This run uses the IHP SG13G2 PDK with a modified .lib file. The gates' delay, capacitance and power values were changed, so the results differ from those of the original IHP SG13G2. The other PDK files (.lef, .gds, wire RC) are unchanged.

$ cat config.mk
export PLATFORM = ihp-sg13g2
export DESIGN_NAME = wb_port_arbiter_flat
export DESIGN_NICKNAME = d
export VERILOG_FILES = /design/src/rtl/wb_port_arbiter_if.sv /design/src/rtl/wb_port_arbiter.sv /design/src/flat_wrapper.sv
export SDC_FILE = /design/constraint.sdc
export NUM_CORES = 1
export LEC_CHECK = 0
export BUFFER_PORTS_ARGS = -buffer_cell sg13g2_buf_2
export CAP_MARGIN = 10
export CORE_UTILIZATION = 54
export DETAILED_ROUTE_END_ITERATION = 7
export LIB_FILES = /design/modified/sg13g2_stdcell_typ_1p20V_25C.lib
export PLACE_DENSITY = 0.95
export SYNTH_ARGS = -nofsm -noshare
export SYNTH_HDL_FRONTEND = slang
export SYNTH_SLANG_ARGS = --single-unit
$ cat constraint.sdc
create_clock -name clk -period 6.9 [get_ports clk]
set_input_delay 0 -clock clk [delete_from_list [all_inputs] [get_ports clk]]
set_output_delay 0 -clock clk [all_outputs]
set_load 0.01 [all_outputs]
$ cat src/rtl/wb_port_arbiter_if.sv
// rtl/wb_port_arbiter_if.sv - pipeline/long-latency/regfile signal bundle for wb_port_arbiter
interface wb_port_arbiter_if #(
    parameter int XLEN = 64
);
    logic            pipe_wreg_i;
    logic [4:0]      pipe_rd_addr_i;
    logic [XLEN-1:0] pipe_wdata_i;
    logic            ll_valid_i;
    logic            ll_ready_o;
    logic [4:0]      ll_rd_addr_i;
    logic [XLEN-1:0] ll_wdata_i;
    logic            rf_we_o;
    logic [4:0]      rf_waddr_o;
    logic [XLEN-1:0] rf_wdata_o;
    logic            wb_back_wreg_o;
    logic [4:0]      wb_back_rd_addr_o;
    logic [XLEN-1:0] wb_back_wdata_o;
    logic            stall_req_o;
    logic [31:0]     stat_conflict_o;
    logic [31:0]     stat_drain_o;

    modport slave (
        input  pipe_wreg_i, pipe_rd_addr_i, pipe_wdata_i,
        input  ll_valid_i, ll_rd_addr_i, ll_wdata_i,
        output ll_ready_o,
        output rf_we_o, rf_waddr_o, rf_wdata_o,
        output wb_back_wreg_o, wb_back_rd_addr_o, wb_back_wdata_o,
        output stall_req_o, stat_conflict_o, stat_drain_o
    );

    modport master (
        output pipe_wreg_i, pipe_rd_addr_i, pipe_wdata_i,
        output ll_valid_i, ll_rd_addr_i, ll_wdata_i,
        input  ll_ready_o,
        input  rf_we_o, rf_waddr_o, rf_wdata_o,
        input  wb_back_wreg_o, wb_back_rd_addr_o, wb_back_wdata_o,
        input  stall_req_o, stat_conflict_o, stat_drain_o
    );
endinterface

$ cat src/rtl/wb_port_arbiter.sv
// rtl/wb_port_arbiter.sv - regfile write-port arbiter between pipeline writeback and buffered long-latency results
// Define WB_ARB_STATS_EN to enable the conflict/drain statistics counters.
module wb_port_arbiter #(
    parameter int XLEN       = 64,
    parameter int FIFO_DEPTH = 2,
    parameter int STARVE_MAX = 4
) (
    input  logic               clk,
    input  logic               rst,
    wb_port_arbiter_if.slave   bus
);
    localparam int AW = $clog2(FIFO_DEPTH);
    localparam int CW = AW + 1;
    localparam logic [3:0] SMAX = 4'(STARVE_MAX);

    typedef enum logic {S_NORMAL, S_DRAIN} state_e;

    state_e          state_q, state_d;
    logic [3:0]      starve_q, starve_d;
    logic [FIFO_DEPTH-1:0] vld_q, vld_d;
    logic [4:0]      rd_q  [FIFO_DEPTH];
    logic [4:0]      rd_d  [FIFO_DEPTH];
    logic [XLEN-1:0] dat_q [FIFO_DEPTH];
    logic [XLEN-1:0] dat_d [FIFO_DEPTH];
    logic [CW-1:0]   n;

    logic pipe_req, full, nonempty, ll_ready, push, enq;
    logic grant_pipe, pop, conflict;
    logic            we;
    logic [4:0]      waddr;
    logic [XLEN-1:0] wdata;

    assign pipe_req   = bus.pipe_wreg_i && (bus.pipe_rd_addr_i != 5'd0);
    assign full       = &vld_q;
    assign nonempty   = vld_q[0];
    assign ll_ready   = !rst && !full && (state_q == S_NORMAL);
    assign push       = bus.ll_valid_i && ll_ready;
    assign enq        = push && (bus.ll_rd_addr_i != 5'd0);
    assign grant_pipe = (state_q == S_NORMAL) && pipe_req;
    assign pop        = !grant_pipe && nonempty;
    assign conflict   = grant_pipe && nonempty;

    // Entries are kept packed at the low slots; kills and pops re-compact them
    always_comb begin
        vld_d = '0;
        rd_d  = rd_q;
        dat_d = dat_q;
        n     = '0;
        for (int i = 0; i < FIFO_DEPTH; i++) begin
            if (vld_q[i] && !(grant_pipe && rd_q[i] == bus.pipe_rd_addr_i) && !(i == 0 && pop)) begin
                vld_d[n[AW-1:0]] = 1'b1;
                rd_d[n[AW-1:0]]  = rd_q[i];
                dat_d[n[AW-1:0]] = dat_q[i];
                n = n + CW'(1);
            end
        end
        if (enq) begin
            vld_d[n[AW-1:0]] = 1'b1;
            rd_d[n[AW-1:0]]  = bus.ll_rd_addr_i;
            dat_d[n[AW-1:0]] = bus.ll_wdata_i;
        end
    end

    always_comb begin
        starve_d = starve_q;
        if (pop || vld_d == '0)
            starve_d = 4'd0;
        else if (conflict && starve_q != 4'hF)
            starve_d = starve_q + 4'd1;
        state_d = state_q;
        case (state_q)
            S_NORMAL: if (conflict && starve_d == SMAX) state_d = S_DRAIN;
            S_DRAIN:  if (vld_d == '0) state_d = S_NORMAL;
            default:  state_d = S_NORMAL;
        endcase
    end

    always_ff @(posedge clk or posedge rst) begin
        if (rst) begin
            state_q  <= S_NORMAL;
            starve_q <= 4'd0;
            vld_q    <= '0;
            for (int i = 0; i < FIFO_DEPTH; i++) begin
                rd_q[i]  <= 5'd0;
                dat_q[i] <= '0;
            end
        end else begin
            state_q  <= state_d;
            starve_q <= starve_d;
            vld_q    <= vld_d;
            rd_q     <= rd_d;
            dat_q    <= dat_d;
        end
    end

    always_comb begin
        we    = 1'b0;
        waddr = 5'd0;
        wdata = '0;
        if (!rst && grant_pipe) begin
            we    = 1'b1;
            waddr = bus.pipe_rd_addr_i;
            wdata = bus.pipe_wdata_i;
        end else if (!rst && pop) begin
            we    = 1'b1;
            waddr = rd_q[0];
            wdata = dat_q[0];
        end
    end

    assign bus.ll_ready_o        = ll_ready;
    assign bus.rf_we_o           = we;
    assign bus.rf_waddr_o        = waddr;
    assign bus.rf_wdata_o        = wdata;
    assign bus.wb_back_wreg_o    = we;
    assign bus.wb_back_rd_addr_o = waddr;
    assign bus.wb_back_wdata_o   = wdata;
    assign bus.stall_req_o       = (state_q == S_DRAIN);

`ifdef WB_ARB_STATS_EN
    logic [31:0] stat_conf_q, stat_drain_q;

    always_ff @(posedge clk or posedge rst) begin
        if (rst) begin
            stat_conf_q  <= 32'd0;
            stat_drain_q <= 32'd0;
        end else begin
            if (conflict)           stat_conf_q  <= stat_conf_q + 32'd1;
            if (state_q == S_DRAIN) stat_drain_q <= stat_drain_q + 32'd1;
        end
    end

    assign bus.stat_conflict_o = stat_conf_q;
    assign bus.stat_drain_o    = stat_drain_q;
`else
    assign bus.stat_conflict_o = 32'd0;
    assign bus.stat_drain_o    = 32'd0;
`endif
endmodule

$ cat src/flat_wrapper.sv
// flat-port wrapper written by rule: the top's interface ports become plain ports
module wb_port_arbiter_flat 
#(
    parameter int XLEN       = 64,
    parameter int FIFO_DEPTH = 2,
    parameter int STARVE_MAX = 4
)
  (clk, rst, bus_pipe_wreg_i, bus_pipe_rd_addr_i, bus_pipe_wdata_i, bus_ll_valid_i, bus_ll_rd_addr_i, bus_ll_wdata_i, bus_ll_ready_o, bus_rf_we_o, bus_rf_waddr_o, bus_rf_wdata_o, bus_wb_back_wreg_o, bus_wb_back_rd_addr_o, bus_wb_back_wdata_o, bus_stall_req_o, bus_stat_conflict_o, bus_stat_drain_o);
  wb_port_arbiter_if #(.XLEN(XLEN)) bus_i ();
  input  logic clk;
  input  logic rst;
  input wire logic [$bits(bus_i.pipe_wreg_i)-1:0] bus_pipe_wreg_i;
  input wire logic [$bits(bus_i.pipe_rd_addr_i)-1:0] bus_pipe_rd_addr_i;
  input wire logic [$bits(bus_i.pipe_wdata_i)-1:0] bus_pipe_wdata_i;
  input wire logic [$bits(bus_i.ll_valid_i)-1:0] bus_ll_valid_i;
  input wire logic [$bits(bus_i.ll_rd_addr_i)-1:0] bus_ll_rd_addr_i;
  input wire logic [$bits(bus_i.ll_wdata_i)-1:0] bus_ll_wdata_i;
  output wire logic [$bits(bus_i.ll_ready_o)-1:0] bus_ll_ready_o;
  output wire logic [$bits(bus_i.rf_we_o)-1:0] bus_rf_we_o;
  output wire logic [$bits(bus_i.rf_waddr_o)-1:0] bus_rf_waddr_o;
  output wire logic [$bits(bus_i.rf_wdata_o)-1:0] bus_rf_wdata_o;
  output wire logic [$bits(bus_i.wb_back_wreg_o)-1:0] bus_wb_back_wreg_o;
  output wire logic [$bits(bus_i.wb_back_rd_addr_o)-1:0] bus_wb_back_rd_addr_o;
  output wire logic [$bits(bus_i.wb_back_wdata_o)-1:0] bus_wb_back_wdata_o;
  output wire logic [$bits(bus_i.stall_req_o)-1:0] bus_stall_req_o;
  output wire logic [$bits(bus_i.stat_conflict_o)-1:0] bus_stat_conflict_o;
  output wire logic [$bits(bus_i.stat_drain_o)-1:0] bus_stat_drain_o;
  assign bus_i.pipe_wreg_i = bus_pipe_wreg_i;
  assign bus_i.pipe_rd_addr_i = bus_pipe_rd_addr_i;
  assign bus_i.pipe_wdata_i = bus_pipe_wdata_i;
  assign bus_i.ll_valid_i = bus_ll_valid_i;
  assign bus_i.ll_rd_addr_i = bus_ll_rd_addr_i;
  assign bus_i.ll_wdata_i = bus_ll_wdata_i;
  assign bus_ll_ready_o = bus_i.ll_ready_o;
  assign bus_rf_we_o = bus_i.rf_we_o;
  assign bus_rf_waddr_o = bus_i.rf_waddr_o;
  assign bus_rf_wdata_o = bus_i.rf_wdata_o;
  assign bus_wb_back_wreg_o = bus_i.wb_back_wreg_o;
  assign bus_wb_back_rd_addr_o = bus_i.wb_back_rd_addr_o;
  assign bus_wb_back_wdata_o = bus_i.wb_back_wdata_o;
  assign bus_stall_req_o = bus_i.stall_req_o;
  assign bus_stat_conflict_o = bus_i.stat_conflict_o;
  assign bus_stat_drain_o = bus_i.stat_drain_o;
  wb_port_arbiter #(.XLEN(XLEN), .FIFO_DEPTH(FIFO_DEPTH), .STARVE_MAX(STARVE_MAX)) u_core (.clk(clk), .rst(rst), .bus(bus_i));
endmodule
$ cat ihp-sg13g2_excerpts/config.mk
# Some lines of ihp-sg13g2/config.mk
# A value set with ?= is a default, which the design's own settings replace.
export DONT_USE_CELLS += \
sg13g2_lgcp_1 \
sg13g2_sighold \
sg13g2_slgcp_1 \
sg13g2_dfrbp_2
export IO_PLACER_V ?= Metal2
export IO_PLACER_H ?= Metal3
export MIN_ROUTING_LAYER    ?= Metal2
export MAX_ROUTING_LAYER    ?= Metal5
$ cat ihp-sg13g2_excerpts/tech.lef
# Some lines of ihp-sg13g2/lef/sg13g2_tech.lef
LAYER Metal2
  TYPE ROUTING ;
  DIRECTION VERTICAL ;
  PITCH 0.48 ;
  WIDTH 0.20 ;
END Metal2
LAYER Metal3
  TYPE ROUTING ;
  DIRECTION HORIZONTAL ;
  PITCH 0.42 ;
  WIDTH 0.20 ;
END Metal3
LAYER Metal4
  TYPE ROUTING ;
  DIRECTION VERTICAL ;
  PITCH 0.48 ;
  WIDTH 0.20 ;
END Metal4
LAYER Metal5
  TYPE ROUTING ;
  DIRECTION HORIZONTAL ;
  PITCH 0.42 ;
  WIDTH 0.20 ;
END Metal5
# Some lines of ihp-sg13g2/lef/sg13g2_stdcell.lef
SITE CoreSite
  CLASS CORE ;
  SIZE 0.48 BY 3.78 ;
END CoreSite
$ cat ihp-sg13g2_excerpts/setRC.tcl
# Some lines of ihp-sg13g2/setRC.tcl
# Resistance in kohm and capacitance in pF, per um of wire. Final timing uses extracted values instead.
set_layer_rc -layer Metal2 -resistance 2.53519E-03 -capacitance 1.69121E-04
set_layer_rc -layer Metal3 -resistance 1.54329E-03 -capacitance 1.82832E-04
set_layer_rc -layer Metal4 -resistance 6.31424E-04 -capacitance 1.66454E-04
set_layer_rc -layer Metal5 -resistance 6.84051E-04 -capacitance 8.57431E-05
set_wire_rc -signal -resistance 2.07259E-03 -capacitance 1.73072E-04
set_wire_rc -clock -resistance 2.48603E-03 -capacitance 1.44812E-04
$ cat ihp-sg13g2_excerpts/modified/cells.lib
/* modified .lib: these are not the original PDK's values */
/* An excerpt, not the whole library; the values are the modified ones that the flow read. Cells:
   for some kinds of gate, the type with the most total area after synthesis (run 1). Some cells of
   the worst setup path after layout (run 1) are included. Delay tables are given for some arcs of
   that path, cut to the rows and columns near its slews and loads. Of an arc's conditions, only
   those that set its delay on the path are kept. The other tables are samples, cut to their first
   index points. Everything else is left out. */
/* /design/modified/sg13g2_stdcell_typ_1p20V_25C.lib (modified) */
library (sg13g2_stdcell_typ_1p20V_25C) {
  delay_model : table_lookup;
  capacitive_load_unit (1,pf);
  leakage_power_unit : "1pW";
  time_unit : "1ns";
  voltage_unit : "1V";
  nom_voltage : 1.2;
  power_lut_template (POWER_7x7ds1) {
    variable_1 : input_transition_time;
    variable_2 : total_output_net_capacitance;
  }
  lu_table_template (TIMING_DELAY_7x7ds1) {
    variable_1 : input_net_transition;
    variable_2 : total_output_net_capacitance;
  }
  power_lut_template (passive_POWER_7x1ds1) {
    variable_1 : input_transition_time;
  }
  cell (sg13g2_a21o_1) {
    area : 12.7008;
    pin (X) {
      direction : "output";
      function : "((A1*A2)+B1)";
      timing () {
        related_pin : "A2";
        timing_sense : positive_unate;
        timing_type : combinational;
        when : "!B1";
        cell_rise (TIMING_DELAY_7x7ds1) {
          index_1 ("0.0966, 0.174");
          index_2 ("0.001, 0.0234, 0.039");
          values ( \
            "0.103762, 0.166251, 0.204885", \
            "0.12511, 0.188564, 0.227262" \
          );
        }
      }
    }
    pin (A1) {
      direction : "input";
      capacitance : 0.00201101;
      rise_capacitance : 0.00200539;
      fall_capacitance : 0.00201664;
    }
    pin (A2) {
      direction : "input";
      capacitance : 0.00207743;
      rise_capacitance : 0.00211003;
      fall_capacitance : 0.00204483;
    }
    pin (B1) {
      direction : "input";
      capacitance : 0.00194741;
      rise_capacitance : 0.00199501;
      fall_capacitance : 0.00189981;
    }
  }
  cell (sg13g2_a221oi_1) {
    area : 14.5152;
    cell_leakage_power : 165.749;
    pin (Y) {
      direction : "output";
      function : "!((A1*A2)+(B1*B2)+C1)";
      internal_power () {
        related_pin : "C1";
        rise_power (POWER_7x7ds1) {
          index_1 ("0.0186, 0.0966, 0.174");
          index_2 ("0.001, 0.0234, 0.039");
          values ( \
            "0.0042873, 0.00464676, 0.00464796", \
            "0.00412247, 0.00437183, 0.00441162", \
            "0.00427731, 0.00437753, 0.00434317" \
          );
        }
      }
    }
    pin (A1) {
      direction : "input";
      capacitance : 0.00219525;
      rise_capacitance : 0.00217652;
      fall_capacitance : 0.00221397;
    }
    pin (A2) {
      direction : "input";
      capacitance : 0.00222183;
      rise_capacitance : 0.00225756;
      fall_capacitance : 0.0021861;
    }
    pin (B1) {
      direction : "input";
      capacitance : 0.00216415;
      rise_capacitance : 0.002158;
      fall_capacitance : 0.00217031;
    }
    pin (B2) {
      direction : "input";
      capacitance : 0.00223524;
      rise_capacitance : 0.00228308;
      fall_capacitance : 0.0021874;
    }
    pin (C1) {
      direction : "input";
      capacitance : 0.00211337;
      rise_capacitance : 0.00217069;
      fall_capacitance : 0.00205604;
    }
  }
  cell (sg13g2_and2_1) {
    area : 9.072;
    cell_leakage_power : 209.167;
    pin (X) {
      direction : "output";
      function : "(A*B)";
      timing () {
        related_pin : "A";
        timing_sense : positive_unate;
        timing_type : combinational;
        cell_rise (TIMING_DELAY_7x7ds1) {
          index_1 ("0.0186, 0.0966");
          index_2 ("0.001, 0.0234, 0.039");
          values ( \
            "0.0483972, 0.0986099, 0.130513", \
            "0.0718957, 0.122819, 0.154667" \
          );
        }
      }
    }
    pin (A) {
      direction : "input";
      capacitance : 0.00213575;
      rise_capacitance : 0.00213727;
      fall_capacitance : 0.00213422;
    }
    pin (B) {
      direction : "input";
      capacitance : 0.00213034;
      rise_capacitance : 0.00217518;
      fall_capacitance : 0.0020855;
    }
  }
  cell (sg13g2_buf_1) {
    area : 7.2576;
    cell_leakage_power : 140.103;
    pin (X) {
      direction : "output";
      function : "A";
      internal_power () {
        related_pin : "A";
        rise_power (POWER_7x7ds1) {
          index_1 ("0.0186, 0.0966, 0.174");
          index_2 ("0.001, 0.0234, 0.039");
          values ( \
            "0.00977166, 0.0104728, 0.0104548", \
            "0.00930762, 0.00988228, 0.0100136", \
            "0.00937258, 0.00979414, 0.00980888" \
          );
        }
      }
    }
    pin (A) {
      direction : "input";
      capacitance : 0.00178808;
      rise_capacitance : 0.00181126;
      fall_capacitance : 0.0017649;
    }
  }
  cell (sg13g2_dfrbpq_1) {
    area : 48.9888;
    cell_leakage_power : 530.937;
    pin (Q) {
      direction : "output";
      function : "IQ";
      timing () {
        related_pin : "CLK";
        timing_sense : non_unate;
        timing_type : rising_edge;
        cell_rise (TIMING_DELAY_7x7ds1) {
          index_1 ("0.0186, 0.0966, 0.174");
          index_2 ("0.001, 0.0234, 0.039");
          values ( \
            "0.142244, 0.201616, 0.241034", \
            "0.176434, 0.236329, 0.275852", \
            "0.199792, 0.259578, 0.299091" \
          );
        }
      }
    }
    pin (CLK) {
      direction : "input";
      capacitance : 0.00238192;
      rise_capacitance : 0.00255364;
      fall_capacitance : 0.00218159;
      internal_power () {
        rise_power (passive_POWER_7x1ds1) {
          index_1 ("0.0186, 0.0966, 0.174");
          values ( \
            "0.0132562, 0.0127926, 0.0128243" \
          );
        }
      }
    }
    pin (D) {
      direction : "input";
      capacitance : 0.00122087;
      rise_capacitance : 0.0012122;
      fall_capacitance : 0.00122956;
    }
    pin (RESET_B) {
      direction : "input";
      capacitance : 0.00437453;
      rise_capacitance : 0.00438307;
      fall_capacitance : 0.00436741;
    }
    ff (IQ,IQN) {
      clear : "RESET_B'";
      clocked_on : "CLK";
      next_state : "D";
    }
  }
  cell (sg13g2_dlygate4sd3_1) {
    area : 16.3296;
    pin (X) {
      direction : "output";
      function : "A";
      timing () {
        related_pin : "A";
        timing_sense : positive_unate;
        timing_type : combinational;
        cell_fall (TIMING_DELAY_7x7ds1) {
          index_1 ("0.0186, 0.0966, 0.174");
          index_2 ("0.001, 0.0234");
          values ( \
            "0.387644, 0.472016", \
            "0.434241, 0.518587", \
            "0.473275, 0.557689" \
          );
        }
      }
    }
    pin (A) {
      direction : "input";
      capacitance : 0.00118638;
      rise_capacitance : 0.0011717;
      fall_capacitance : 0.00120108;
    }
  }
  cell (sg13g2_inv_1) {
    area : 5.4432;
    cell_leakage_power : 97.0249;
    pin (Y) {
      direction : "output";
      function : "!(A)";
      timing () {
        related_pin : "A";
        timing_sense : negative_unate;
        timing_type : combinational;
        cell_rise (TIMING_DELAY_7x7ds1) {
          index_1 ("0.0186, 0.0966");
          index_2 ("0.001, 0.0234");
          values ( \
            "0.0242663, 0.100178", \
            "0.0470034, 0.150307" \
          );
        }
      }
    }
    pin (A) {
      direction : "input";
      capacitance : 0.00240866;
      rise_capacitance : 0.00245213;
      fall_capacitance : 0.0023652;
    }
  }
  cell (sg13g2_mux2_1) {
    area : 18.144;
    cell_leakage_power : 524.702;
    pin (X) {
      direction : "output";
      function : "(!S*A0)+(S*A1)";
      timing () {
        related_pin : "A0";
        timing_sense : positive_unate;
        timing_type : combinational;
        cell_rise (TIMING_DELAY_7x7ds1) {
          index_1 ("0.0186, 0.0966");
          index_2 ("0.001, 0.0234, 0.039");
          values ( \
            "0.0878716, 0.166418, 0.21579", \
            "0.127371, 0.206288, 0.255768" \
          );
        }
      }
    }
    pin (A0) {
      direction : "input";
      capacitance : 0.00258591;
      rise_capacitance : 0.0026254;
      fall_capacitance : 0.00254641;
    }
    pin (A1) {
      direction : "input";
      capacitance : 0.00268269;
      rise_capacitance : 0.00272202;
      fall_capacitance : 0.00264336;
    }
    pin (S) {
      direction : "input";
      capacitance : 0.00469679;
      rise_capacitance : 0.00473983;
      fall_capacitance : 0.00465375;
    }
  }
  cell (sg13g2_nand2_1) {
    area : 7.2576;
    cell_leakage_power : 145.43;
    pin (Y) {
      direction : "output";
      function : "!(A*B)";
      timing () {
        related_pin : "A";
        timing_sense : negative_unate;
        timing_type : combinational;
        cell_rise (TIMING_DELAY_7x7ds1) {
          index_1 ("0.0186, 0.0966, 0.174");
          index_2 ("0.001, 0.0234");
          values ( \
            "0.0145395, 0.0555906", \
            "0.0279716, 0.0828883", \
            "0.0346748, 0.104517" \
          );
        }
      }
    }
    pin (A) {
      direction : "input";
      capacitance : 0.00259734;
      rise_capacitance : 0.00263488;
      fall_capacitance : 0.0025598;
    }
    pin (B) {
      direction : "input";
      capacitance : 0.00268031;
      rise_capacitance : 0.00278643;
      fall_capacitance : 0.00257418;
    }
  }
  cell (sg13g2_nor2_1) {
    area : 7.2576;
    cell_leakage_power : 125.214;
    pin (Y) {
      direction : "output";
      function : "!(A+B)";
    }
    pin (A) {
      direction : "input";
      capacitance : 0.00310149;
      rise_capacitance : 0.00307242;
      fall_capacitance : 0.00313056;
    }
    pin (B) {
      direction : "input";
      capacitance : 0.00297744;
      rise_capacitance : 0.00305263;
      fall_capacitance : 0.00290225;
    }
  }
  cell (sg13g2_nor3_1) {
    area : 9.072;
    pin (Y) {
      direction : "output";
      function : "!(A+B+C)";
      timing () {
        related_pin : "C";
        timing_sense : negative_unate;
        timing_type : combinational;
        cell_rise (TIMING_DELAY_7x7ds1) {
          index_1 ("0.0966, 0.174, 0.3294");
          index_2 ("0.0234, 0.039");
          values ( \
            "0.27676, 0.409796", \
            "0.306178, 0.438909", \
            "0.364197, 0.501208" \
          );
        }
      }
    }
    pin (A) {
      direction : "input";
      capacitance : 0.0030712;
      rise_capacitance : 0.00302953;
      fall_capacitance : 0.00311286;
    }
    pin (B) {
      direction : "input";
      capacitance : 0.00308271;
      rise_capacitance : 0.0030729;
      fall_capacitance : 0.00309252;
    }
    pin (C) {
      direction : "input";
      capacitance : 0.00295674;
      rise_capacitance : 0.0030357;
      fall_capacitance : 0.00287777;
    }
  }
  cell (sg13g2_o21ai_1) {
    area : 9.072;
    cell_leakage_power : 138.038;
    pin (Y) {
      direction : "output";
      function : "!((A1+A2)*B1)";
      timing () {
        related_pin : "A1";
        timing_sense : negative_unate;
        timing_type : combinational;
        cell_rise (TIMING_DELAY_7x7ds1) {
          index_1 ("0.0186, 0.0966");
          index_2 ("0.001, 0.0234, 0.039");
          values ( \
            "0.0447838, 0.14983, 0.221759", \
            "0.0638834, 0.171541, 0.24366" \
          );
        }
      }
    }
    pin (A1) {
      direction : "input";
      capacitance : 0.0028321;
      rise_capacitance : 0.00290991;
      fall_capacitance : 0.00275429;
    }
    pin (A2) {
      direction : "input";
      capacitance : 0.0028061;
      rise_capacitance : 0.00296313;
      fall_capacitance : 0.00264907;
    }
    pin (B1) {
      direction : "input";
      capacitance : 0.00269609;
      rise_capacitance : 0.00277168;
      fall_capacitance : 0.0026205;
    }
  }
  cell (sg13g2_or2_1) {
    area : 9.072;
    cell_leakage_power : 166.598;
    pin (X) {
      direction : "output";
      function : "(A+B)";
      timing () {
        related_pin : "A";
        timing_sense : positive_unate;
        timing_type : combinational;
        cell_rise (TIMING_DELAY_7x7ds1) {
          index_1 ("0.0186, 0.0966");
          index_2 ("0.001, 0.0234");
          values ( \
            "0.0411477, 0.0893089", \
            "0.0682772, 0.11682" \
          );
        }
      }
    }
    pin (A) {
      direction : "input";
      capacitance : 0.00209844;
      rise_capacitance : 0.00209041;
      fall_capacitance : 0.00210646;
    }
    pin (B) {
      direction : "input";
      capacitance : 0.00195255;
      rise_capacitance : 0.00199662;
      fall_capacitance : 0.00190848;
    }
  }
  cell (sg13g2_tielo) {
    area : 7.2576;
    cell_leakage_power : 88.5074;
    pin (L_LO) {
      direction : "output";
      function : "0";
    }
  }
  cell (sg13g2_xnor2_1) {
    area : 14.5152;
    cell_leakage_power : 348.633;
    pin (Y) {
      direction : "output";
      function : "!(A^B)";
      timing () {
        related_pin : "A";
        timing_sense : non_unate;
        timing_type : combinational;
        cell_rise (TIMING_DELAY_7x7ds1) {
          index_1 ("0.0186, 0.0966, 0.174");
          index_2 ("0.001, 0.0234, 0.039");
          values ( \
            "0.0652753, 0.223698, 0.331616", \
            "0.0983254, 0.2623, 0.370655", \
            "0.118857, 0.29564, 0.404932" \
          );
        }
      }
    }
    pin (A) {
      direction : "input";
      capacitance : 0.00494718;
      rise_capacitance : 0.00497638;
      fall_capacitance : 0.00491797;
    }
    pin (B) {
      direction : "input";
      capacitance : 0.00447771;
      rise_capacitance : 0.00449646;
      fall_capacitance : 0.00445897;
    }
  }
}
# results with the modified .lib
Word level (Yosys, flattened, before mapping)

Cells that the tools add are included.

Bits in registers: 145
Output and inout port bits: 206
Logic and storage cells: 94
Input port bits: 142

$lt $le $gt $ge: 8
Mux-type cells: 36
Add/sub/neg operators: 2
Reduce and logical (&&, ||, !) cells: 32
Eq/ne operators: 4
Bitwise logic cells: 5

Operator list:

| kind                | number |
|---|---|
| $bwmux 128          | 2 |
| $mux 128            | 2 |
| $mux 64             | 4 |
| $demux 64 s1        | 2 |
| $logic_and 1x1->1   | 21 |
| $bwmux 10           | 2 |
| $mux 10             | 2 |
| $mux 5              | 4 |
| $demux 5 s1         | 2 |
| $eq 5x5->1          | 2 |
| $reduce_bool 5->1   | 2 |
| $mux 1              | 9 |
| $mux 4              | 2 |
| $logic_not 1->1     | 6 |
| $add 4x1->4 const B | 1 |
| $eq 4x3->1 const B  | 1 |
| $ge 2x2->1 const B  | 2 |
| $lt 1x2->1 const B  | 2 |
| $lt 2x1->1 const B  | 2 |
| $mux 2              | 2 |
| $ne 4x4->1 const B  | 1 |
| $not 1->2           | 2 |
| $demux 1 s1         | 2 |
| $ge 1x1->1 const B  | 2 |
| other kinds (8)     | 8 |

Logic depth before layout (Yosys ltp)

Gate-level depths: netlist (run 1).

Depth in word-level cells: 23
Mapped depth: 11
Depth with buffers taken out: 6

Worst setup path after synthesis (run 1)

Ideal clock, no wire load.

Kind: reg-to-reg
From: register u_core.rd_q[1] in the netlist's numbering
To: register u_core.rd_q[0] in the netlist's numbering
Setup slack: 5.696 ns
Path buffers: 3
Data required time: 6.788 ns
Library setup time: 0.112 ns
Clock period less this slack: 1.204 ns
Cell stages (with the launch flop): 9
Arrival: 1.092 ns
Cells stage by stage: dfrbpq_1 -> xor2_1 -> nor4_1 -> a21o_1 -> buf_2 -> a21o_1 -> buf_1 -> buf_4 -> mux2_1

Cells in the longest elaborated chain, start to end: 12
Elaborated cells on any way between the ends: 14
Those cells by class: order compare: 2; eq/ne: 1; mux: 6; bitwise: 1; reduce/logical: 4

Ends and longest elaborated chain:

| item                                                           | line                  | text |
|---|---|---|
| start, declared                                                | wb_port_arbiter.sv:21 | `logic [4:0] rd_q [FIFO_DEPTH];` |
| start signal, assigned                                         | wb_port_arbiter.sv:91 | `rd_q <= rd_d;` |
| $eq 5x5->1 (*)                                                 | wb_port_arbiter.sv:50 | `if (vld_q[i] && !(grant_pipe && rd_q[i] == bus.pipe_rd_addr_i) && !(i == 0 && pop)) begin` |
| $logic_and 1x1->1 (*)                                          | wb_port_arbiter.sv:50 |  |
| $logic_not 1->1 (*)                                            | wb_port_arbiter.sv:50 |  |
| $logic_and 1x1->1 (*)                                          | wb_port_arbiter.sv:50 |  |
| $mux 1                                                         | wb_port_arbiter.sv:50 |  |
| $not 1->2 (not written as such)                                | wb_port_arbiter.sv:59 | `rd_d[n[AW-1:0]] = bus.ll_rd_addr_i;` |
| $ge 2x2->1 (not written as such) or $lt 2x1->1 (tied branches) | wb_port_arbiter.sv:59 |  |
| $logic_and 1x1->1 (not written as such)                        | wb_port_arbiter.sv:59 |  |
| $mux 5 (not written as such)                                   | wb_port_arbiter.sv:59 |  |
| $demux 5 s1                                                    | wb_port_arbiter.sv:59 |  |
| $bwmux 10                                                      | wb_port_arbiter.sv:59 |  |
| $mux 10 (*)                                                    | wb_port_arbiter.sv:57 | `if (enq) begin` |

Every way passes the cells marked *; elsewhere a longest branch is shown, timed or not.

Worst setup path in the final report (run 1)

From: input bus_pipe_rd_addr_i[0]
To: output bus_wb_back_wdata_o[31]

Cells in the longest elaborated chain, start to end: 8
Elaborated cells on any way between the ends: 9
Those cells by class: mux: 2; reduce/logical: 7

Ends and longest elaborated chain:

| item                  | line                   | text |
|---|---|---|
| start, declared       | flat_wrapper.sv:13     | `input wire logic [$bits(bus_i.pipe_rd_addr_i)-1:0] bus_pipe_rd_addr_i;` |
| $reduce_bool 5->1 (*) | wb_port_arbiter.sv:33  | `assign pipe_req = bus.pipe_wreg_i && (bus.pipe_rd_addr_i != 5'd0);` |
| $logic_and 1x1->1 (*) | wb_port_arbiter.sv:33  |  |
| $logic_and 1x1->1 (*) | wb_port_arbiter.sv:39  | `assign grant_pipe = (state_q == S_NORMAL) && pipe_req;` |
| $logic_not 1->1       | wb_port_arbiter.sv:40  | `assign pop = !grant_pipe && nonempty;` |
| $logic_and 1x1->1     | wb_port_arbiter.sv:40  |  |
| $logic_and 1x1->1     | wb_port_arbiter.sv:104 | `end else if (!rst && pop) begin` |
| $mux 64               | wb_port_arbiter.sv:104 |  |
| $mux 64 (*)           | wb_port_arbiter.sv:100 | `if (!rst && grant_pipe) begin` |
| end, declared         | flat_wrapper.sv:24     | `output wire logic [$bits(bus_i.wb_back_wdata_o)-1:0] bus_wb_back_wdata_o;` |

Marks and branches as above.

The excerpt's cells in the synthesized netlist (run 1)

Instances and area:

| cell type                     | number | area of all instances (µm²) |
|---|---|---|
| dfrbpq_1                      | 145    | 7103.4 |
| buf_1                         | 163    | 1183.0 |
| a221oi_1                      | 68     | 987.0 |
| a21o_1                        | 71     | 901.8 |
| inv_1                         | 141    | 767.5 |
| o21ai_1                       | 75     | 680.4 |
| and2_1                        | 69     | 626.0 |
| nand2_1                       | 73     | 529.8 |
| nor2_1                        | 72     | 522.5 |
| xnor2_1                       | 5      | 72.6 |
| mux2_1                        | 2      | 36.3 |
| nor3_1                        | 2      | 18.1 |
| or2_1                         | 2      | 18.1 |
| tielo                         | 1      | 7.3 |
| types not in the excerpt (15) | 65     | 736.5 |
| all cells                     | 954    | 14190.2 |

Slew, load and delay along the final worst setup path (run 1)

Loads are pin plus wire capacitance. Wire resistance can move a delay away from a plain table lookup.

Kind: input-to-output
Input arrival: 0.0000 ns

Arc by arc:

| cell type     | timing arc | transitions | wire delay to the input (ns) | input transition (ns) | output load (pF) | arc delay (ns) |
|---|---|---|---|---|---|---|
| dlygate4sd3_1 | A->X       | fall->fall  | 0.0000                       | 0.0000                | 0.0091           | 0.4070 |
| buf_2         | A->X       | fall->fall  | 0.0001                       | 0.0586                | 0.0209           | 0.1151 |
| inv_1         | A->Y       | fall->rise  | 0.0003                       | 0.0481                | 0.0145           | 0.0848 |
| a21oi_1       | A1->Y      | rise->fall  | 0.0000                       | 0.0821                | 0.0160           | 0.1176 |
| nor3_1        | C->Y       | fall->rise  | 0.0002                       | 0.1178                | 0.0342           | 0.3766 |
| buf_1         | A->X       | rise->rise  | 0.0002                       | 0.4348                | 0.0239           | 0.2369 |
| buf_1         | A->X       | rise->rise  | 0.0007                       | 0.1150                | 0.0279           | 0.1801 |
| buf_1         | A->X       | rise->rise  | 0.0006                       | 0.1298                | 0.0370           | 0.2115 |
| buf_1         | A->X       | rise->rise  | 0.0014                       | 0.1690                | 0.0274           | 0.1947 |
| a21o_1        | A2->X      | rise->rise  | 0.0006                       | 0.1278                | 0.0092           | 0.1354 |
| buf_2         | A->X       | rise->rise  | 0.0002                       | 0.0455                | 0.0160           | 0.0993 |

Arrival: 2.1637 ns
Data required time: 6.9000 ns
Setup slack: 4.7363 ns

# results with the modified .lib
==> results of run 1 <==
how the worst max path moves through the flow:
stage	cells after the start	slack [ns]	to
floorplan	1	4.24	u_core.bus.stall_req_o
global placement	10	5.04	bus_rf_wdata_o[24]
detailed placement	11	4.96	u_core.dat_q[44]
CTS	9	4.75	bus_rf_wdata_o[33]
global route	9	4.50	bus_rf_wdata_o[26]
finish	11	4.74	bus_wb_back_wdata_o[31]
registers in the layout (all words and copies together) (netlist names):
register	cells
u_core.rd_q	10
u_core.starve_q	4
u_core.bus.stall_req_o	1
u_core.dat_q	128
u_core.vld_q	2
stage by stage:
stage / total power [uW] / utilization (%)
6_report: 4130 / 75.0
5_1_grt: 4260 / 75.0
4_1_cts: 4120 / 75.0
3_5_place_dp: 2620 / 63.8
3_3_place_gp: 2580 / 63.8
2_1_floorplan: 2400 / -
kinds of logic after synthesis:
kind of cell	count (synthesis)	synth area share, %
buffers and inverters	334	16.2
AND/OR/NAND/NOR	234	13.3
AO/OA/AOI/OAI	229	19.2
flip-flops	145	50.1
XOR/XNOR	9	0.921
multiplexers	2	0.256
other	1	0.0511
critical path: cells and delay by family:
family          cells  cell delay [ns]
compound gates      2             0.26
simple gates        1             0.38
buf+inv             8             1.53
routing by layer:
layer	share of wire (%)	track usage, %	vias up
Metal2	55	35.2	3681
Metal4	5.9	0.524	4
Metal5	0.056	0	-
Metal3	40	17.2	352
Metal1	-	-	3795
cells in the mapped netlist, types with 2 or more instances:
cell type	instances
sg13g2_a21o_1	71
sg13g2_a21oi_1	9
sg13g2_a221oi_1	68
sg13g2_a22oi_1	5
sg13g2_and2_1	69
sg13g2_and3_1	2
sg13g2_buf_1	163
sg13g2_buf_2	21
sg13g2_buf_4	6
sg13g2_buf_8	3
sg13g2_dfrbpq_1	145
sg13g2_inv_1	141
sg13g2_mux2_1	2
sg13g2_nand2_1	73
sg13g2_nand3_1	7
sg13g2_nor2_1	72
sg13g2_nor3_1	2
sg13g2_nor4_1	2
sg13g2_o21ai_1	75
sg13g2_or2_1	2
sg13g2_xnor2_1	5
sg13g2_xor2_1	4
what timing repair did:
item                                   4_1_cts  5_1_grt
hold buffers                                78        0
setup endpoints to repair                    0        0
resized for setup                            0        0
endpoints found under the hold margin      148        0
power by group:
part / switching, uW / internal [uW]
Sequential: 125 / 1930
Combinational: 271 / 359
Clock: 265 / 1180
Total: 661 / 3470
area by class of cell:
type | instances | area, sq um
timing repair buffer | 459 | 4550
clock inverter | 15 | 81.6
inverter | 141 | 767
multi-input combinational | 474 | 4780
fill | 1009 | 6430
clock buffer | 49 | 1500
sequential | 145 | 7100
tie | 64 | 464
==> summary.txt, run 1 <==
Outcome
  – Run status: finished, violations left
  – Violated checks: max-fanout violations

Timing
  – Setup tns final: 0 ns
  – Final setup violating endpoints: 0
  – Final Slew Violations: 0
  – Achievable Freq: 462 MHz
  – Worst setup skew after layout: 0.00629 ns
  – Worst slew margin relative to its limit: 82.7%
  – Worst Max-Slew Pin Slew: 0.435 ns
  – Hold Worst Slack: 0.0563 ns
  – Min setup slack post-route: 4.74 ns
  – Hold Fails Final Rpt: 0
  – Max-fanout violation count: 1
  – Setup repair after global routing missed its margin: no
  – Final critical path time including I/O delays and setup: 2.16 ns
  – Period Utilization, post-route: 31.4%

Route
  – Wire length reported by the detailed router: 37800 microns
  – Number of design-rule violations left by the first detailed-router iteration: 677
  – Number of routed nets with antenna violations: 0
  – Mean routed wirelength per cell: 28.1 microns
  – Total via count after detailed routing: 7832
  – Per-cell via count in the routed design: 5.81
  – DRC Markers: 0
  – Number of detailed-routing iterations run before antenna repair: 5
  – Metal2 layer wirelength in the final routing: 20600 microns
  – Routed Metal3 length: 14900 microns
  – Detail Route Metal4 WL: 2230 microns

Global route
  – First-pass GRT wire length: 56900 microns
  – Vias in the first global route: 7672
  – Antenna violations before repair: 0
  – Total track usage: 12.7%
  – Total congestion overflow: 0
  – Maximum number of pins on one net before global-route repair: 17

Final layout
  – Non-Filler Instances: 1347
  – Commonest non-fill, non-tap cells in the layout: sg13g2_buf_2, sg13g2_inv_1, sg13g2_dfrbpq_1
  – Proportion of layout cells with a drive suffix above 1: 24.9%
  – Most frequent standard cell in the layout excluding fill and tap cells: sg13g2_buf_2
  – Post-route design area: 19300 sq um
  – Inserted Diodes: 0
  – Number of nets in the layout: 1476
  – Synth-to-Final Area Change: 35.7%

Worst hold path
  – Cell depth of the worst min-delay path: 5
  – Kind of path behind the tightest hold check: in2reg
  – Worst hold path startpoint: bus_pipe_rd_addr_i[4]
  – Worst min-delay path endpoint: u_core.vld_q[0]

Clock network
  – CTS sink cnt: 145
  – Post CTS Setup Buffer Count: 0
  – Root buffer selected by CTS: sg13g2_buf_8
  – Maximum level of the CTS H-tree: 5
  – TritonCTS clock tree: done
  – Buffers from clock root to sink, at most: 3
  – Total CTS buffers: 49
  – Reg clk slew, reported paths: 0.03 ns
  – Clock Latency Late Sink: 0.37 ns

Placement
  – DP Worst Slack: 4.96 ns
  – I/O Buffers: 283
  – Detailed placer's ending HPWL: 26800 microns
  – Number of placed cells counting well taps: 1205
  – Post-Place Cell Area: 16400 sq um
  – RD Place Congestion: 0.607

Synth
  – Number of different library cells in the post-synthesis netlist: 29
  – Synthesized area per cell: 14.9 sq um
  – Ys Warns: 1
  – Library cell with the largest summed area after synthesis: sg13g2_dfrbpq_1
  – Synth Register Bits: 145
  – Most used flip-flop cell after synthesis: sg13g2_dfrbpq_1
  – Portion of the post-synthesis area used by sequential elements: 50.1%
  – Post-synthesis cell count: 954
  – Synthesized cell area: 14200 sq um
  – Leading cell types by total area after synthesis: sg13g2_dfrbpq_1, sg13g2_buf_1, sg13g2_a221oi_1, sg13g2_a21o_1, sg13g2_inv_1
  – Share of the synthesized area in the top cell type: 50.1%

Worst setup path
  – Worst setup slack for register-to-register paths: 4.80 ns
  – Critical path type: in2out
  – Crit path launch: bus_pipe_rd_addr_i[0]
  – Sequence of cells on the critical path: dlygate4sd3_1 -> buf_2 -> inv_1 -> a21oi_1 -> nor3_1 -> buf_1 -> buf_1 -> buf_1 -> buf_1 -> a21o_1 -> buf_2
  – Largest fanout of any net on the critical path: 8
  – Source of the worst register-to-register timing path: u_core.rd_q[7]
  – Worst Reg-to-Reg Cells: 12
  – Top cell by count, worst path: sg13g2_buf_1
  – Critical path's slowest cell: sg13g2_dlygate4sd3_1
  – Worst Setup Start Kind: input pin
  – Critical path required time: 6.90 ns
  – Endpoint kind of the worst setup timing path: output pin
  – Highest cell delay on the worst timing path: 0.41 ns
  – End of the worst register-to-register path: u_core.dat_q[82]
  – Data arrival time of the critical path: 2.16 ns

Die
  – DIE WIDTH: 197 microns
  – IO Count: 348
  – Core Area: 25700 sq um
  – Height of the die: 197 microns
  – Starting utilization of the core area: 55.3%
  – Count of standard-cell rows: 42
  – Tap cell instance count: 0
  – Die Area: 38900 sq um

Pwr
  – Power per unit of standard cell area: 215 nW/um^2
  – Worst vdd ir: 2400 uV
  – Leakage: 0.817 uW

Run
  – Total of max-cap violations: 0
No activity file was read; power rests on OpenSTA's default activity.
==> inputs of run 2 (changes only) <==
--- a/config.mk
+++ b/config.mk
@@ -5,12 +5,13 @@
 export SDC_FILE = /design/constraint.sdc
 export NUM_CORES = 1
 export LEC_CHECK = 0
+export ABC_AREA = 1
 export BUFFER_PORTS_ARGS = -buffer_cell sg13g2_buf_2
 export CAP_MARGIN = 10
-export CORE_UTILIZATION = 54
+export CORE_UTILIZATION = 52
 export DETAILED_ROUTE_END_ITERATION = 7
 export LIB_FILES = /design/modified/sg13g2_stdcell_typ_1p20V_25C.lib
-export PLACE_DENSITY = 0.95
+export PLACE_DENSITY = 0.94
 export SYNTH_ARGS = -nofsm -noshare
 export SYNTH_HDL_FRONTEND = slang
 export SYNTH_SLANG_ARGS = --single-unit
==> constraint.sdc (replaced) <==
create_clock -name clk -period 2.25 [get_ports clk]
set_input_delay 0 -clock clk [delete_from_list [all_inputs] [get_ports clk]]
set_output_delay 0 -clock clk [all_outputs]
set_load 0.01 [all_outputs]
# results with the modified .lib
==> summary.txt, run 2 <==
Synth
  – Share of the synthesized area in the top cell type: 44.5% (was 50.1%)
  – Synth Register Bits: 145 (unchanged)
  – Synthesized cell area: 16000 sq um (was 14200 sq um)
  – Ys Warns: 1 (unchanged)
  – Library cell with the largest summed area after synthesis: sg13g2_dfrbpq_1 (unchanged)
  – Most used standard cell by instance count after synthesis: sg13g2_nand2_1 (was sg13g2_buf_1)
  – Number of different library cells in the post-synthesis netlist: 22 (was 29)
  – Post-synthesis cell count: 1283 (was 954)
  – Most used flip-flop cell after synthesis: sg13g2_dfrbpq_1 (unchanged)
  – Leading cell types by total area after synthesis: sg13g2_dfrbpq_1, sg13g2_nand2_1, sg13g2_nand3_1, sg13g2_o21ai_1, sg13g2_inv_1 (was sg13g2_dfrbpq_1, sg13g2_buf_1, sg13g2_a221oi_1, sg13g2_a21o_1, sg13g2_inv_1)
  – Synthesized area per cell: 12.4 sq um (was 14.9 sq um)
  – Portion of the post-synthesis area used by sequential elements: 44.5% (was 50.1%)
  – Ranking of synthesized cells by instance count: sg13g2_nand2_1, sg13g2_inv_1, sg13g2_buf_1 (was sg13g2_buf_1, sg13g2_dfrbpq_1, sg13g2_inv_1)

Final layout
  – Synth-to-Final Area Change: 30.7% (was 35.7%)
  – Number of nets in the layout: 1818 (was 1476)
  – Proportion of layout cells with a drive suffix above 1: 20.4% (was 24.9%)
  – Largest registers ranked by flip-flop count: u_core.dat_q: 128 flops, u_core.rd_q: 10 flops, u_core.starve_q: 4 flops (unchanged)
  – Inserted Diodes: 0 (unchanged)
  – Most frequent standard cell in the layout excluding fill and tap cells: sg13g2_nand2_1 (was sg13g2_buf_2)
  – Number of flip-flops in the largest register: 128 (unchanged)
  – Most flops, register: u_core.dat_q (unchanged)
  – Total of fill cells in the finished design: 1309 (was 1009)
  – Commonest non-fill, non-tap cells in the layout: sg13g2_nand2_1, sg13g2_buf_2, sg13g2_inv_1 (was sg13g2_buf_2, sg13g2_inv_1, sg13g2_dfrbpq_1)

Route
  – Mean routed wirelength per cell: 26.2 microns (was 28.1 microns)
  – Per-cell via count in the routed design: 5.68 (was 5.81)
  – Number of design-rule violations left by the first detailed-router iteration: 796 (was 677)
  – Number of routed nets with antenna violations: 0 (unchanged)
  – Number of detailed-routing iterations run before antenna repair: 5 (unchanged)
  – Total via count after detailed routing: 9599 (was 7832)
  – Wire length reported by the detailed router: 44200 microns (was 37800 microns)
  – DRC Markers: 0 (unchanged)

Clock network
  – Clock Latency Late Sink: 0.38 ns (was 0.37 ns)
  – Buffers from clock root to sink, at most: 3 (unchanged)
  – CTS sink cnt: 145 (unchanged)
  – Root buffer selected by CTS: sg13g2_buf_8 (unchanged)
  – Total CTS buffers: 49 (unchanged)
  – Maximum level of the CTS H-tree: 5 (unchanged)
  – TritonCTS clock tree: done (unchanged)
  – CTS resizes: 0 (unchanged)
  – Reg clk slew, reported paths: 0.03 ns (about the same)

Pwr
  – Leakage: 1.07 uW (was 0.817 uW)
  – Worst vdd ir: 15800 uV (was 2400 uV)
  – Power per unit of standard cell area: 596 nW/um^2 (was 215 nW/um^2)

Placement
  – I/O Buffers: 283 (unchanged)
  – DP Worst Slack: 0.743 ns (was 4.96 ns)
  – RD Place Congestion: 0.655 (was 0.607)
  – Detailed placer's ending HPWL: 32300 microns (was 26800 microns)

Timing
  – Setup repair after global routing missed its margin: no (unchanged)
  – Setup tns final: 0 ns (unchanged)
  – Worst slew margin relative to its limit: 89.0% (was 82.7%)
  – Hold Fails Final Rpt: 0 (unchanged)
  – Min setup slack post-route: 0.362 ns (was 4.74 ns)
  – Final setup violating endpoints: 0 (unchanged)
  – Period Utilization, post-route: 83.9%
  – Max-fanout violation count: 1 (unchanged)
  – Final Slew Violations: 0 (unchanged)
  – Worst Max-Slew Pin Slew: 0.276 ns (was 0.435 ns)
  – Achievable Freq: 530 MHz
  – Worst setup skew after layout: 0.00838 ns (was 0.00629 ns)
  – Final critical path time including I/O delays and setup: 1.89 ns

Global route
  – Maximum number of pins on one net before global-route repair: 17 (unchanged)
  – Antenna violations before repair: 0 (unchanged)
  – First-pass GRT wire length: 66500 microns (was 56900 microns)
  – Total congestion overflow: 0 (unchanged)
  – Vias in the first global route: 9257 (was 7672)
  – Total track usage: 13.0% (was 12.7%)

Worst setup path
  – Termination of the worst setup path: u_core.dat_q[104] (was bus_wb_back_wdata_o[31])
  – Endpoint kind of the worst setup timing path: flip-flop (was output pin)
  – Critical path required time: 2.51 ns (was 6.90 ns)
  – Crit path launch: u_core.rd_q[1] (was bus_pipe_rd_addr_i[0])
  – Worst Reg-to-Reg Cells: 15 (was 12)
  – Largest fanout of any net on the critical path: 8 (unchanged)
  – Data arrival time of the critical path: 2.15 ns (was 2.16 ns)
  – Source of the worst register-to-register timing path: u_core.rd_q[1] (was u_core.rd_q[7])
  – Worst setup slack for register-to-register paths: 0.36 ns (was 4.80 ns)
  – Critical path type: reg2reg (was in2out)
  – Worst Setup Start Kind: flip-flop (was input pin)
  – End of the worst register-to-register path: u_core.dat_q[104] (was u_core.dat_q[82])

Die
  – Count of standard-cell rows: 45 (was 42)
  – Tap cell instance count: 0 (unchanged)
  – DIE WIDTH: 210 microns (was 197 microns)
  – Starting utilization of the core area: 53.7% (was 55.3%)
  – Core Area: 29700 sq um (was 25700 sq um)
  – Height of the die: 210 microns (was 197 microns)
  – IO Count: 348 (unchanged)
  – Die Area: 44200 sq um (was 38900 sq um)

Worst hold path
  – Kind of path behind the tightest hold check: in2async (was in2reg)

Run
  – Total of max-cap violations: 0 (unchanged)

Outcome
  – Run status: finished, violations left (unchanged)
  – Violated checks: max-fanout violations (unchanged)
[run 2: changes by cell type after synthesis, sizes merged, moves of 68 or more]
cell | before | now
and2 | 69 | 0
inv | 141 | 227
nand3 | 7 | 150
nand2 | 73 | 387
a21o | 71 | 0
a221oi | 68 | 0
[run 2: where the power goes]
part,internal (uW),switching [uW]
Sequential,5690,337
Combinational,1030,900
Clock,3620,839
[run 2: per-stage QoR]
step | std cells | util, % | hold WS (ns) | instance area [sq um] | total power [uW]
6_report | 1689 | 70.1 | 0.0140 | 20800 | 12400
5_1_grt | 1689 | 70.1 | 0.0186 | 20800 | 12800
4_1_cts | 1689 | 70.1 | 0.00316 | 20800 | 12300
3_5_place_dp | 1548 | 60.6 | 0.170 | 18000 | 7730
3_3_place_gp | 1548 | 60.6 | 0.166 | 18000 | 7630
2_1_floorplan | 1346 | - | 0.0648 | 16400 | 7170
[run 2: kinds of logic after synthesis]
family          count (synthesis)  synth area share (%)
simple gates                  559                  27.5
compound gates                144                  8.19
flops                         145                  44.5
other cells                     1                0.0455
buf+inv                       434                  19.7
[run 2: final cells by class]
cell class                      count  area, sq um  share of cell area [%]
Tie cell                           64          464                    2.23
Clock buffer                       49         1500                    7.22
Multi-Input combinational cell    703         5700                    27.3
Timing Repair Buffer              486         4740                    22.7
Inverter                          227         1250                    6.01
Clock inverter                     15         81.6                   0.392
Sequential cell                   145         7100                    34.1
[run 2: worst min-delay path by stage]
stage                          startpoint  slack, ns                 to  cells past startpoint
floorplan           bus_pipe_rd_addr_i[2]       0.06  bus_rf_waddr_o[2]                      2
global placement       bus_ll_wdata_i[58]       0.17   u_core.dat_q[58]                      3
detailed placement      bus_ll_wdata_i[7]       0.17    u_core.dat_q[7]                      3
CTS                 bus_pipe_rd_addr_i[3]      0.003    u_core.vld_q[0]                      8
global route        bus_pipe_rd_addr_i[3]       0.02    u_core.vld_q[0]                      8
finish                                rst       0.01   u_core.dat_q[33]                      3
[run 2: critical path: stages, from the launching register on]
cell	delay, ns
sg13g2_dfrbpq_1	0.20
sg13g2_nand2b_1	0.06
sg13g2_nand2_1	0.03
sg13g2_nand2_1	0.03
sg13g2_a21oi_1	0.03
sg13g2_dlygate4sd3_1	0.41
sg13g2_nand3_1	0.04
sg13g2_nand2_2	0.05
sg13g2_nor2_2	0.14
sg13g2_buf_1	0.24
sg13g2_buf_1	0.21
sg13g2_buf_1	0.20
sg13g2_nand2_1	0.06
sg13g2_nand2_1	0.03
sg13g2_inv_1	0.04
sg13g2_nand2_1	0.02
[run 2: timing repair]
action / 4_1_cts / 5_1_grt
endpoints found under the hold margin: 145 / 0
setup buffers: 0 / 0
hold buffers: 77 / 0
[run 2: routing by layer]
layer / share of wire (%) / routed length (microns) / global-route usage (%) / vias up
Metal1: - / - / - / 4620
Metal2: 53 / 23400 / 35.4 / 4429
Metal3: 38 / 16900 / 17.5 / 534
Metal4: 8.7 / 3850 / 1.32 / 16
Metal5: 0.20 / 88 / 0 / -
==> inputs of run 3 (changes only) <==
==> constraint.sdc (replaced) <==
create_clock -name clk -period 1.95 [get_ports clk]
set_input_delay 0 -clock clk [delete_from_list [all_inputs] [get_ports clk]]
set_output_delay 0 -clock clk [all_outputs]
set_load 0.01 [all_outputs]
# results with the modified .lib
==> summary.txt, run 3 (synthesis gave the netlist of run 2 again) <==
Worst setup path
  – Highest cell delay on the worst timing path: 0.42 ns (was 0.41 ns)
  – Critical path's slowest cell: sg13g2_dlygate4sd3_1 (unchanged)
  – Crit path launch: u_core.rd_q[1] (unchanged)
  – Critical path required time: 2.20 ns (was 2.51 ns)
  – Data arrival time of the critical path: 2.06 ns (was 2.15 ns)
  – Top cell by count, worst path: sg13g2_nand2_1 (unchanged)
  – Critical path type: reg2reg (unchanged)
  – Worst Setup Start Kind: flip-flop (unchanged)
  – Largest fanout of any net on the critical path: 8 (unchanged)
  – Endpoint kind of the worst setup timing path: flip-flop (unchanged)
  – Source of the worst register-to-register timing path: u_core.rd_q[1] (unchanged)
  – Sequence of cells on the critical path: nand2b_1 -> nand2_1 -> nand2_1 -> a21oi_1 -> dlygate4sd3_1 -> nand3_1 -> nand2_2 -> nand2_2 -> nand2_1 -> buf_1 -> buf_1 -> buf_1 -> nand2_1 -> o21ai_1 (was nand2b_1 -> nand2_1 -> nand2_1 -> a21oi_1 -> dlygate4sd3_1 -> nand3_1 -> nand2_2 -> nor2_2 -> buf_1 -> buf_1 -> buf_1 -> nand2_1 -> nand2_1 -> inv_1 -> nand2_1)

Route
  – Number of design-rule violations left by the first detailed-router iteration: 808 (was 796)
  – Number of routed nets with antenna violations: 0 (unchanged)
  – Routed Metal3 length: 16700 microns (was 16900 microns)
  – Total via count after detailed routing: 9669 (was 9599)
  – Mean routed wirelength per cell: 26.7 microns (was 26.2 microns)
  – Number of detailed-routing iterations run before antenna repair: 5 (unchanged)
  – Metal2 layer wirelength in the final routing: 24500 microns (was 23400 microns)
  – Per-cell via count in the routed design: 5.71 (was 5.68)
  – Detail Route Metal4 WL: 3950 microns (was 3850 microns)
  – Wire length reported by the detailed router: 45200 microns (was 44200 microns)
  – DRC Markers: 0 (unchanged)

Placement
  – Number of placed cells counting well taps: 1551 (was 1548)
  – RD Place Congestion: 0.653 (was 0.655)
  – I/O Buffers: 283 (unchanged)
  – Detailed placer's ending HPWL: 33200 microns (was 32300 microns)

Timing
  – Period Utilization, post-route: 92.5% (was 83.9%)
  – Worst slew margin relative to its limit: 87.9% (was 89.0%)
  – Final setup violating endpoints: 0 (unchanged)
  – Setup repair after global routing missed its margin: no (unchanged)
  – Achievable Freq: 554 MHz (was 530 MHz)
  – Max-fanout violation count: 1 (unchanged)
  – Worst setup skew after layout: 0.00723 ns (was 0.00838 ns)
  – Worst Max-Slew Pin Slew: 0.303 ns (was 0.276 ns)
  – Setup tns final: 0 ns (unchanged)
  – Final Slew Violations: 0 (unchanged)
  – Hold Worst Slack: 0.0516 ns (was 0.0140 ns)
  – Hold Fails Final Rpt: 0 (unchanged)
  – Final critical path time including I/O delays and setup: 1.80 ns (was 1.89 ns)

Die
  – Tap cell instance count: 0 (unchanged)
  – Core Area: 29700 sq um (unchanged)
  – Count of standard-cell rows: 45 (unchanged)
  – DIE WIDTH: 210 microns (unchanged)
  – Die Area: 44200 sq um (unchanged)
  – Starting utilization of the core area: 53.7% (unchanged)
  – Height of the die: 210 microns (unchanged)
  – IO Count: 348 (unchanged)

Clock network
  – Reg clk slew, reported paths: 0.03 ns (about the same)
  – Buffers from clock root to sink, at most: 3 (unchanged)
  – Root buffer selected by CTS: sg13g2_buf_8 (unchanged)
  – TritonCTS clock tree: done (unchanged)
  – Maximum level of the CTS H-tree: 5 (unchanged)
  – Clock Latency Late Sink: 0.37 ns (was 0.38 ns)
  – CTS sink cnt: 145 (unchanged)
  – Total CTS buffers: 49 (unchanged)

Final layout
  – Most frequent standard cell in the layout excluding fill and tap cells: sg13g2_nand2_1 (unchanged)
  – Total of fill cells in the finished design: 1322 (was 1309)
  – Inserted Diodes: 0 (unchanged)
  – Proportion of layout cells with a drive suffix above 1: 20.8% (was 20.4%)
  – Most flops, register: u_core.dat_q (unchanged)
  – Number of flip-flops in the largest register: 128 (unchanged)
  – Number of nets in the layout: 1822 (was 1818)
  – Commonest non-fill, non-tap cells in the layout: sg13g2_nand2_1, sg13g2_buf_2, sg13g2_inv_1 (unchanged)
  – Synth-to-Final Area Change: 31.0% (was 30.7%)
  – Non-Filler Instances: 1693 (was 1689)
  – Largest registers ranked by flip-flop count: u_core.dat_q: 128 flops, u_core.rd_q: 10 flops, u_core.starve_q: 4 flops (unchanged)

Worst hold path
  – Worst hold path startpoint: bus_pipe_rd_addr_i[3]
  – Kind of path behind the tightest hold check: in2reg (was in2async)

Pwr
  – Power per unit of standard cell area: 686 nW/um^2 (was 596 nW/um^2)
  – Leakage: 1.06 uW (was 1.07 uW)
  – Worst vdd ir: 37600 uV (was 15800 uV)

Global route
  – First-pass GRT wire length: 67400 microns (was 66500 microns)
  – Total congestion overflow: 0 (unchanged)
  – Maximum number of pins on one net before global-route repair: 17 (unchanged)
  – Total track usage: 13.2% (was 13.0%)
  – Antenna violations before repair: 0 (unchanged)
  – Vias in the first global route: 9200 (was 9257)

Run
  – Total of max-cap violations: 0 (unchanged)

Outcome
  – Run status: finished, violations left (unchanged)
  – Violated checks: max-fanout violations (unchanged)
==> run 3: timing repair <==
action | in CTS | in global routing
endpoints found under the setup margin | 0 | 20
resized for setup | 0 | 2
hold buffers | 78 | 0
endpoints found under the hold margin | 145 | 0
setup buffers | 0 | 0
==> run 3: layout make-up <==
type,count,area [sq um],area share [%]
tie cells,64,464,2.22
inverters,227,1250,5.99
clock buffers,49,1500,7.20
clock inverters,15,81.6,0.391
multi-input cells,703,5700,27.3
repair buffers,490,4790,22.9
flip-flops and latches,145,7100,34.0
==> run 3: worst paths after layout <==
check	endpoint	slack, ns	cells past startpoint
min in group asynchronous	u_core.rd_q[6]	0.32	3
worst min-delay path	u_core.vld_q[0]	0.05	8
worst max-delay path	u_core.dat_q[18]	0.15	14
max in group asynchronous	u_core.dat_q[115]	0.59	8
worst max register to register	u_core.dat_q[18]	0.15	14
worst min register to register	u_core.dat_q[41]	0.23	2
==> run 3: worst max-delay path, delay by kind of cell (launching register included) <==
| family | cells | cell delay (ns) |
|---|---|---|
| AO/OA/AOI/OAI | 2 | 0.09 |
| flip-flops | 1 | 0.18 |
| buffers and inverters | 4 | 1.02 |
| AND/OR/NAND/NOR | 8 | 0.40 |
==> run 3: power by group <==
part	internal (uW)	switching [uW]	total (uW)
clock	4170	968	5140
sequential	6570	381	6950
combinational	1190	1050	2240
==> run 3: per-layer routing <==
metal   GRT usage, %  part of all wire, %  up-vias
Metal5             0                 0.13        -
Metal4          1.56                  8.7       14
Metal3          17.2                   37      528
Metal2          36.5                   54     4482
Metal1             -                    -     4645
==> run 3: through the flow <==
stage	util [%]	cell area (sq um)	setup slack, ns	total power, uW
after floorplan	-	16400	0.0303	8270
after global placement	60.7	18000	0.613	8810
after detailed placement	60.7	18000	0.541	8940
after CTS	70.3	20900	0.120	14200
after global routing	70.3	20900	0.0120	14800
final	70.3	20900	0.146	14300
